File: src/rtl/router_fifo.sv
// rtl/router_fifo.sv - 16x9 router output FIFO with header flag and packet-length tracking
module router_fifo (
  input  logic       clk,
  input  logic       resetn,
  input  logic       soft_reset,
  input  logic       write_enb,
  input  logic       read_enb,
  input  logic       lfd_state,
  input  logic [7:0] data_in,
  output logic       full,
  output logic       empty,
  output logic [7:0] data_out
);

  logic [8:0] mem_q [16];
  logic [4:0] wr_ptr_q, rd_ptr_q;
  logic [6:0] count_q, count_d;
  logic [7:0] data_out_q, data_out_d;
  logic       lfd_q;
  logic       done_q, done_d;
  logic       do_wr, do_rd;
  logic [8:0] rd_word;

  assign empty    = (wr_ptr_q == rd_ptr_q);
  assign full     = (wr_ptr_q[4] != rd_ptr_q[4]) && (wr_ptr_q[3:0] == rd_ptr_q[3:0]);
  assign do_wr    = write_enb && !full;
  assign do_rd    = read_enb && !empty;
  assign rd_word  = mem_q[rd_ptr_q[3:0]];
  assign data_out = data_out_q;

  // A header loads payload length plus the parity byte; data_out clears one idle edge after parity.
  always_comb begin
    count_d    = count_q;
    done_d     = 1'b0;
    data_out_d = data_out_q;
    if (do_rd) begin
      data_out_d = rd_word[7:0];
      if (rd_word[8]) begin
        count_d = {1'b0, rd_word[7:2]} + 7'd1;
      end else if (count_q != 7'd0) begin
        count_d = count_q - 7'd1;
        done_d  = (count_q == 7'd1);
      end
    end else if (done_q) begin
      data_out_d = 8'h00;
    end
  end

  always_ff @(posedge clk) begin
    if (!resetn) begin
      wr_ptr_q   <= 5'd0;
      rd_ptr_q   <= 5'd0;
      count_q    <= 7'd0;
      data_out_q <= 8'h00;
      lfd_q      <= 1'b0;
      done_q     <= 1'b0;
      for (int i = 0; i < 16; i++) mem_q[i[3:0]] <= 9'h000;
    end else if (soft_reset) begin
      wr_ptr_q   <= 5'd0;
      rd_ptr_q   <= 5'd0;
      count_q    <= 7'd0;
      data_out_q <= 8'h00;
      lfd_q      <= 1'b0;
      done_q     <= 1'b0;
      for (int i = 0; i < 16; i++) mem_q[i[3:0]][8] <= 1'b0;
    end else begin
      count_q    <= count_d;
      data_out_q <= data_out_d;
      done_q     <= done_d;
      // lfd_state leads the register-stage byte by one cycle, so the delayed copy tags the word.
      lfd_q      <= lfd_state;
      if (do_wr) begin
        mem_q[wr_ptr_q[3:0]] <= {lfd_q, data_in};
        wr_ptr_q             <= wr_ptr_q + 5'd1;
      end
      if (do_rd) rd_ptr_q <= rd_ptr_q + 5'd1;
    end
  end

endmodule

File: config.mk
export PLATFORM = ihp-sg13g2
export DESIGN_NAME = router_fifo
export DESIGN_NICKNAME = d
export VERILOG_FILES = /design/src/rtl/router_fifo.sv
export SDC_FILE = /design/constraint.sdc
export NUM_CORES = 1
export LEC_CHECK = 0
export BUFFER_PORTS_ARGS = -buffer_cell sg13g2_buf_2
export CAP_MARGIN = 40
export CORE_MARGIN = 20
export CORE_UTILIZATION = 55
export CTS_CLUSTER_DIAMETER = 50
export CTS_CLUSTER_SIZE = 5
export DETAILED_ROUTE_END_ITERATION = 8
export PLACE_DENSITY = 0.71
export SKIP_CTS_REPAIR_TIMING = 1
export SYNTH_ARGS = -nofsm -noshare
export SYNTH_HDL_FRONTEND = slang
export SYNTH_SLANG_ARGS = --single-unit
export TNS_END_PERCENT = 50
File: constraint.sdc
create_clock -name clk -period 2.8 [get_ports clk]
set_input_delay 0 -clock clk [delete_from_list [all_inputs] [get_ports clk]]
set_output_delay 0 -clock clk [all_outputs]
set_load 0.01 [all_outputs]
### After elaboration in Yosys (flattened, before gate mapping)

Memory sizes are Yosys's and may differ from the RTL's. A register that Yosys moved wholly into a read port is not among the register bits.
Cells that the tools add are included.

* bitwise gates (word level): 19
* $add $sub $neg: 4
* equal/unequal tests: 4
* reductions and logical operators: 12
* multiplexer cells: 33

Operators with widths (count)
* two-way mux 1 bit: 24
* two-way mux 8 bit: 2
* OR 1 bit: 16
* two-way mux 7 bit: 2
* two-way mux 4 bit: 3
* adder 5 x 1 -> 5 bit (second input constant): 2
* two-way mux 9 bit: 1
* OR reduction 9 bit: 1
* adder 6 x 1 -> 7 bit (second input constant): 1
* equality test 7 x 1 -> 1 bit (second input constant): 1
* nonzero test 7 bit: 1
* subtractor 7 x 1 -> 7 bit (second input constant): 1
* equality test 5 bit: 1
* OR reduction 5 bit: 1
* equality test 4 bit: 1
* nonzero test 2 bit: 2
* logical AND 1 bit: 3
* inverter 1 bit: 3
* zero test 1 bit: 2
* two-way mux 2 bit: 1
* AND reduction 2 bit: 1
* OR reduction 2 bit: 1
* != test 1 bit: 1

* bits of input ports: 14
* register bits after elaboration: 27
* output and inout bits: 10
* memories kept: 1
* RAM bits: 144
* logic and storage cells: 79

Memories
* mem_q: depth 16, width 9, rd ports 1, clocked after memory_dff 1, write ports 16, line 15 `logic [8:0] mem_q [16];`

### Logic depth before layout (Yosys ltp)

Gate-level depths: netlist of run 1.

* word-level depth: 10
* gate-level depth with buffers: 12
* gate-level depth less buffers: 7

### Worst setup path before layout of run 1

OpenSTA, ideal clock, no wires.

* kind: register to register
* from: register with a tool-made name
* to: register count_q[5]
* arrival: 1.281 ns
* required time: 2.678 ns
* path slack: 1.396 ns
* setup time: 0.122 ns
* period minus slack after synthesis: 1.404 ns
* stages on the path, launching flop included: 9
* path buffers: 3
* cell sequence: dfrbpq_1 > buf_8 > buf_4 > buf_4 > mux4_1 > mux4_1 > xor2_1 > nand2_1 > a21oi_1

RTL lines
* end signal, assigned: line 67 `count_q <= count_d;`
* end, declared: line 17 `logic [6:0] count_q, count_d;`

==> results of run 1 <==
cell families (layout without fill, tap and decap cells):
logic type / after synthesis / in the layout / synth area share (%)
AO/OA/AOI/OAI: 113 / 113 / 6.174
flip-flops: 175 / 175 / 50.49
buffers and inverters: 94 / 195 / 8.623
multiplexers: 108 / 108 / 16.36
AND/OR/NAND/NOR: 335 / 335 / 16.43
XOR/XNOR: 22 / 22 / 1.881
other: 1 / 175 / 0.04274
worst max-delay path: cells and delay by family (launching register included):
kind	cells	cell delay [ns]
and+or+nand+nor	4	0.66
xor gates and xnor gates	1	0.16
AOI/OAI and AO/OA	1	0.37
DFF	1	0.30
buffers and inverters	1	0.23
muxes	1	0.20
path summary, 6_finish.rpt:
path	startpoint	end	slack (ns)	cells after the start
hold / removal	lfd_state	lfd_q	0.16	3
setup / recovery	wr_ptr_q[0]	mem_q[4][1]	0.76	8
hold reg to reg	mem_q[15][2]	mem_q[15][2]	0.29	2
setup reg to reg	wr_ptr_q[0]	mem_q[4][1]	0.76	8
metrics by stage:
step | utilization, % | power [µW] | setup WS [ns]
2_1_floorplan | - | 3546 | 1.396
3_3_place_gp | 59.33 | 3581 | 0.8611
3_5_place_dp | 59.33 | 3581 | 0.8038
4_1_cts | 64.65 | 6100 | 0.7555
5_1_grt | 65.36 | 6257 | 0.5870
6_report | 65.36 | 6093 | 0.7625
power groups by stage:
stage          registers, µW  clock network (µW)  logic, µW
5_1_grt                 3400                2670        182
2_1_floorplan           3430                   0        115
4_1_cts                 3400                2550        148
3_5_place_dp            3430                   0        147
6_report                3400                2530        162
3_3_place_gp            3430                   0        147
placed cells by master (no fill, tap or decap), types with 9 or more instances in the layout:
master         count
nand3b_1           9
buf_16            16
o21ai_1           90
buf_2             27
dlygate4sd3_1     13
a21oi_1           14
inv_1             21
xnor2_1           17
buf_1             84
dfrbpq_1         175
tiehi            175
nand2_1          180
mux4_1            41
buf_8             33
nor2_1            29
mux2_1            67
and2_1            71
flip-flops by register name, summed over array words and instances (netlist names), named ones only:
register  count
data_out      8
lfd_q         1
done_q        1
count_q       7
wr_ptr_q      5
mem_q       144
rd_ptr_q      5
layout make-up:
type                       count  share of cell area [%]
clock buffer                  49                   7.722
clock inverter                15                  0.4192
sequential                   175                   44.01
timing repair buffer         125                   5.551
tie                          175                   6.520
inverter                       6                  0.1677
multi-input combinational    578                   35.61
layer usage:
layer,vias to the layer above,wire length [µm]
Metal4,4,1088
Metal5,-,75
Metal1,3418,-
Metal2,2825,14870
Metal3,110,13100
==> flow_summary.toml, run 1 <==
[min_path]
hp-class = "primary input to flop"

[grt]
grt_use_metal2_pct = 20.56
gr-usage-metal4_pct = 0.2107
grt_first_pass_wirelength_um = 45030
grt_max_degree = 17
grtUsagemetal3_pct = 14.28
grt_busiest_layer = "Metal2"
track_usage_pct = 8.598
grt-ovfl-total = 0
antenna_found_initial = 0
grt_pass1_vias = 6639

[finish]
n_fill_cell = 1451
synthToLayoutAreaGrowth_pct = 14.71
drive_gt1_share_pct = 8.281
num-nets-final = 1124
n_antenna_cell = 0
ff_latch_area_mm2 = 0.008573
final_area_mm2 = 0.01948
layoutNonFillerInstCount = 1123
multiInputGateArea_mm2 = 0.006936

[clock_network]
clockBufferDepth = 3
insertion_delay_ns = 0.37
cts.sinks = 175
cts_tree = "done"
cts_buffers = 49
htreeDepth = 5
root_buffer = "buf_8"
clk_pin_slew_ns = 0.03

[setup_path]
cp_max_fo = 8
path_class = "flop to flop"
cp-end-kind = "flop"
cp.arrival_ns = 2.29
path_cells = "xnor2_1 > nand4_1 > o21ai_1 > nand2b_2 > nor3_2 > nand2_1 > buf_1 > mux2_1"
slowest_stage = "o21ai_1"
max_stage_delay_ns = 0.37
startpoint_type = "flop"
worst-endpoint-required_ns = 3.05

[routing]
drt_first_pass_iters = 4
vias = 6357
drt_iter0_drc = 336
wirelength_um = 29130
viasPerCell = 5.661
drcViolationCount = 0
ant_nets = 0
wl_per_cell_um = 25.94

[floorplan]
coreArea_mm2 = 0.02980
die_area_mm2 = 0.04653
tapCellCount = 0
fp.dieW_um = 215.7
initial_core_util_pct = 56.98
chipHeight_um = 215.7
rows = 45
pin_count = 24

[synth]
synthDistinctLibCells = 37
yosysTopAreaCell = "dfrbpq_1"
ys_warn_count = 1
synthTopCellsByArea = "dfrbpq_1, mux4_1, nand2_1"
ys_top_cells_by_count = "nand2_1, dfrbpq_1, o21ai_1"
synth.yosys.seq_area_share_pct = 50.49
synthCells = 848
yosys_register_bits = 175
syn_area_mm2 = 0.01698
synth.most_common_cell = "nand2_1"
synth_top_area_share_pct = 50.49
synth.avg_cell_area_um2 = 20.02
synth_ff_type = "dfrbpq_1"

[sta]
finalHoldViolCount = 0
fmax_ghz = 0.4908
drv_slew = 0
rsz0062_at_grt = "false"
finalSetupTns_ns = 0
drv_fanout = 1
maxSlewHeadroom_pct = 82.02
post-route-min-period_ns = 2.038
hold_ws_ns = 0.1626
setup_viol = 0
fin_crit_sh_pct = 72.77
tightestPinTransition_ns = 0.4508
skew_ns = 0.008770

[placed_design]
portBuffers = 23
finalWeightedCongestion = 0.4686
place_inst = 1046
hpwl_um = 21780
place_area_mm2 = 0.01768

[power_and_ir_drop]
pwr-share-clk_pct = 41.5
comb_power_share_pct = 2.7
peakVddDrop_mv = 4.429
switching_share_pct = 15.22
internal_power_uw = 5165
leakage_uw = 0.7562
switching_power_uw = 927.4
cellPowerDensity_mw_per_mm2 = 312.8
power_frac_seq_pct = 55.9

[outcome]
status = "finished, violations left"
failed_checks = "fanout limit"

[run]
maxCapViolCount = 0
Power figures use the tool's default switching activity.
==> inputs of run 2 (changes only) <==
==> constraint.sdc (replaced) <==
create_clock -name clk -period 1.9 [get_ports clk]
set_input_delay 0 -clock clk [delete_from_list [all_inputs] [get_ports clk]]
set_output_delay 0 -clock clk [all_outputs]
set_load 0.01 [all_outputs]
==> flow_summary.toml, run 2 (synthesis gave the netlist of run 1 again) <==
[power_and_ir_drop]
comb_power_share_pct = 2.7
peakVddDrop_mv = 11.23
cellPowerDensity_mw_per_mm2 = 458.8
power_frac_seq_pct = 55.8
switching_share_pct = 15.31
pwr-share-clk_pct = 41.5
leakage_uw = 0.7576
switching_power_uw = 1377
internal_power_uw = 7614

[grt]
gr-usage-metal4_pct = 0.1628
grt_max_degree = 17
track_usage_pct = 8.676
grt_first_pass_wirelength_um = 45530
grt_pass1_vias = 6702
grtUsagemetal3_pct = 14.70
antenna_found_initial = 0
grt_busiest_layer = "Metal2"
grt-ovfl-total = 0
grt_use_metal2_pct = 20.43

[clock_network]
cts_buffers = 49
insertion_delay_ns = 0.38
clockBufferDepth = 3
cts_tree = "done"
root_buffer = "buf_8"
clk_pin_slew_ns = 0.03
htreeDepth = 5
cts.sinks = 175

[routing]
drt-metal2-wl_um = 14910
viasPerCell = 5.677
wl_per_cell_um = 25.76
wl_metal4_um = 736
drcViolationCount = 0
metal3_length_um = 13540
vias = 6432
drt_first_pass_iters = 4
drt_iter0_drc = 264
wirelength_um = 29190
ant_nets = 0

[setup_path]
path_delay_family = "multiplexers"
cp_max_fo = 8
worst-endpoint-required_ns = 2.14
path_buf_inv = 1
startpoint_type = "flop"
path_class = "flop to flop"
path_cells = "buf_1 > mux4_1 > mux4_1 > and2_1 > and4_1 > xor2_1 > nand2_1 > a21oi_1"
cp_common_cell = "mux4_1"
max_stage_delay_ns = 0.36
cp.arrival_ns = 1.99
cp-end-kind = "flop"
slowest_stage = "dfrbpq_1"

[floorplan]
coreArea_mm2 = 0.02980
pin_count = 24
chipHeight_um = 215.7
tapCellCount = 0
rows = 45
fp.dieW_um = 215.7
die_area_mm2 = 0.04653
initial_core_util_pct = 56.98

[min_path]
hp-class = "primary input to flop"
hold_start = "read_enb"

[placed_design]
hpwl_um = 21470
portBuffers = 23
finalWeightedCongestion = 0.4682

[sta]
finalHoldViolCount = 0
tightestPinTransition_ns = 0.4075
finalSetupTns_ns = 0
drv_fanout = 1
setup_viol = 0
fin_crit_sh_pct = 91.73
rsz0062_at_grt = "false"
fmax_ghz = 0.5738
skew_ns = 0.01667
post-route-min-period_ns = 1.743
maxSlewHeadroom_pct = 83.75
drv_slew = 0

[outcome]
failed_checks = "fanout limit"
status = "finished, violations left"

[finish]
largest_reg_flops = 144
num-nets-final = 1134
drive_gt1_share_pct = 9.003
utilization_pct = 65.75
layout_commonest_cell = "nand2_1"
synthToLayoutAreaGrowth_pct = 15.40
mostFrequentLayoutCells = "nand2_1, dfrbpq_1, tiehi, o21ai_1, buf_1"
n_antenna_cell = 0
n_fill_cell = 1405

[run]
maxCapViolCount = 0
run 2: cell types whose count changed in the layout (fill, tap and decap cells not counted), sizes merged:
cell | before | now
buf | 161 | 173
dlygate4sd3 | 13 | 11
run 2: layout make-up:
class                           instances  area [µm²]  area share [%]
Clock buffer                           49        1504           7.676
Clock inverter                         15       81.65          0.4167
Inverter                                6       32.66          0.1667
Multi-Input combinational cell        578        6936           35.40
Sequential cell                       175        8573           43.75
Tie cell                              175        1270           6.481
Timing Repair Buffer                  135        1198           6.111
run 2: worst paths after layout:
| check | cells after the start | slack, ns | endpoint |
|---|---|---|---|
| worst max register to register | 8 | 0.16 | count_q[5] |
| worst min-delay path | 5 | 0.003 | flop |
| worst min register to register | 2 | 0.29 | mem_q[15][6] |
| worst max-delay path | 8 | 0.16 | count_q[5] |
run 2: layer usage:
metal	part of all wire, %	vias up
Metal1	-	3441
Metal2	51	2898
Metal3	46	93
Metal4	2.5	0
Metal5	0	-
run 2: worst min-delay path: stages:
cell and delay (ns):
buf_2 0.07, inv_1 0.03, a21oi_1 0.09, xnor2_1 0.12, nor2_1 0.03
run 2: stage by stage:
step	std cells	instance area, µm²	hold WS [ns]	setup WS [ns]	power (µW)
2_1_floorplan	1022	18240	0.08654	0.4961	5226
3_3_place_gp	1054	17780	0.1542	0.1922	5276
3_5_place_dp	1054	17780	0.1561	0.1303	5277
4_1_cts	1118	19370	-0.2401	0.07277	8992
5_1_grt	1133	19600	0.003127	0.05594	9218
6_report	1133	19600	0.003494	0.1572	8991
run 2: power groups by stage:
stage          sequential [µW]  combinational, µW  clock [µW]
6_report                  5020                238        3740
5_1_grt                   5020                267        3940
4_1_cts                   5020                217        3760
3_5_place_dp              5060                216           0
3_3_place_gp              5060                214           0
2_1_floorplan             5060                170           0
==> inputs of run 3 (changes only) <==
--- a/config.mk
+++ b/config.mk
@@ -7,7 +7,6 @@
 export LEC_CHECK = 0
 export BUFFER_PORTS_ARGS = -buffer_cell sg13g2_buf_2
 export CAP_MARGIN = 40
-export CORE_MARGIN = 20
 export CORE_UTILIZATION = 55
 export CTS_CLUSTER_DIAMETER = 50
 export CTS_CLUSTER_SIZE = 5
==> flow_summary.toml, run 3 (synthesis gave the netlist of run 1 again) <==
[outcome]
status = "finished, violations left"
failed_checks = "fanout limit"

[sta]
fin_crit_sh_pct = 91.22
finalSetupTns_ns = 0
finalHoldViolCount = 0
rsz0062_at_grt = "false"
fmax_ghz = 0.5770
skew_ns = 0.007088
setup_viol = 0
tightestPinTransition_ns = 0.4007
maxSlewHeadroom_pct = 84.02
post-route-min-period_ns = 1.733
drv_slew = 0
drv_fanout = 1

[finish]
mostFrequentLayoutCells = "nand2_1, dfrbpq_1, tiehi, o21ai_1, buf_1"
final_area_mm2 = 0.01969
layout_commonest_cell = "nand2_1"
n_antenna_cell = 0
utilization_pct = 64.63
multiInputGateArea_mm2 = 0.006936
num-nets-final = 1137
ff_latch_area_mm2 = 0.008573
synthToLayoutAreaGrowth_pct = 15.95
n_fill_cell = 1481
largest_reg_flops = 144
drive_gt1_share_pct = 9.067

[floorplan]
pin_count = 24
chipHeight_um = 210.7
tapCellCount = 0
die_area_mm2 = 0.04440
rows = 46
fp.dieW_um = 210.7
initial_core_util_pct = 55.74
coreArea_mm2 = 0.03046

[clock_network]
cts.sinks = 175
clk_pin_slew_ns = 0.03
htreeDepth = 5
cts_buffers = 49
clockBufferDepth = 3
cts_tree = "done"
insertion_delay_ns = 0.37
root_buffer = "buf_8"

[min_path]
hp-class = "primary input to flop"
holdPathStages = 6

[routing]
drcViolationCount = 0
wirelength_um = 29310
wl_per_cell_um = 25.80
drt_iter0_drc = 259
ant_nets = 0
vias = 6507
drt_first_pass_iters = 4
viasPerCell = 5.728

[setup_path]
path_class = "flop to flop"
rrSetupSlack_ns = 0.17
cp_max_fo = 8
startpoint_type = "flop"
r2r_cells = 8
cp.arrival_ns = 1.99
cp-endpoint = "count_q[1]"
cp-end-kind = "flop"
path_cells = "buf_4 > mux4_1 > a22oi_1 > nand2_1 > xor2_1 > a21oi_1 > o21ai_1 > and2_1"
r2r_end = "count_q[1]"
max_stage_delay_ns = 0.31
worst-endpoint-required_ns = 2.15
slowest_stage = "dfrbpq_1"

[power_and_ir_drop]
internal_power_uw = 7615
leakage_uw = 0.7880
switching_share_pct = 15.32
p_total_uw = 8993
pwr-share-clk_pct = 41.5
peakVddDrop_mv = 6.280
comb_power_share_pct = 2.7
switching_power_uw = 1378
cellPowerDensity_mw_per_mm2 = 456.7
power_frac_seq_pct = 55.8

[placed_design]
finalWeightedCongestion = 0.4629
place_area_mm2 = 0.01791
portBuffers = 23
hpwl_um = 21880

[grt]
track_usage_pct = 8.939
antenna_found_initial = 0
grt_first_pass_wirelength_um = 45650
grt_pass1_vias = 6750
grt-ovfl-total = 0
grt_max_degree = 17

[run]
maxCapViolCount = 0
## run 3: layout make-up
cell class              instances  share of cell area, %
multi-input cells             578                  35.23
clock buffers                  49                  7.639
inverters                       6                 0.1659
flip-flops and latches        175                  43.54
clock inverters                15                 0.4147
repair buffers                138                  6.561
tie cells                     175                  6.450
## run 3: worst max-delay path: cells and delay by family, from the launching register on
family | cells | cell delay (ns)
AOI/OAI and AO/OA | 3 | 0.32
xor gates and xnor gates | 1 | 0.14
buffers and inverters | 1 | 0.24
DFF | 1 | 0.31
muxes | 1 | 0.27
and+or+nand+nor | 2 | 0.35
## run 3: power by group through the flow
stage                     Sequential (µW)  Clock (µW)  Combinational, µW
final                                5020        3730                243
after global routing                 5010        3920                270
after CTS                            5020        3750                221
after detailed placement             5060           0                220
after global placement               5060           0                219
after floorplan                      5060           0                170
## run 3: worst min path at each step
| stage | slack, ns | endpoint | from |
|---|---|---|---|
| after global routing | 0.02 | wr_ptr_q[0] | write_enb |
| after CTS | -0.22 | lfd_q | lfd_state |
| final | 0.03 | rd_ptr_q[2] | read_enb |
| after detailed placement | 0.18 | mem_q[11][4] | data_in[4] |
| after global placement | 0.18 | mem_q[11][4] | data_in[4] |
| after floorplan | 0.09 | lfd_q | lfd_state |
## run 3: metrics by stage
stage / setup WS [ns] / hold WS (ns) / cells
floorplan: 0.4961 / 0.08654 / 1022
global placement: 0.1835 / 0.1750 / 1059
detailed placement: 0.1410 / 0.1806 / 1059
CTS: 0.1479 / -0.2151 / 1123
global route: 0.04632 / 0.01812 / 1136
finish: 0.1669 / 0.02717 / 1136
## run 3: layer usage
layer / GRT usage, % / routed length [µm]
Metal5: 0 / 0
Metal4: 0.01997 / 417
Metal3: 14.11 / 13030
Metal2: 22.53 / 15860
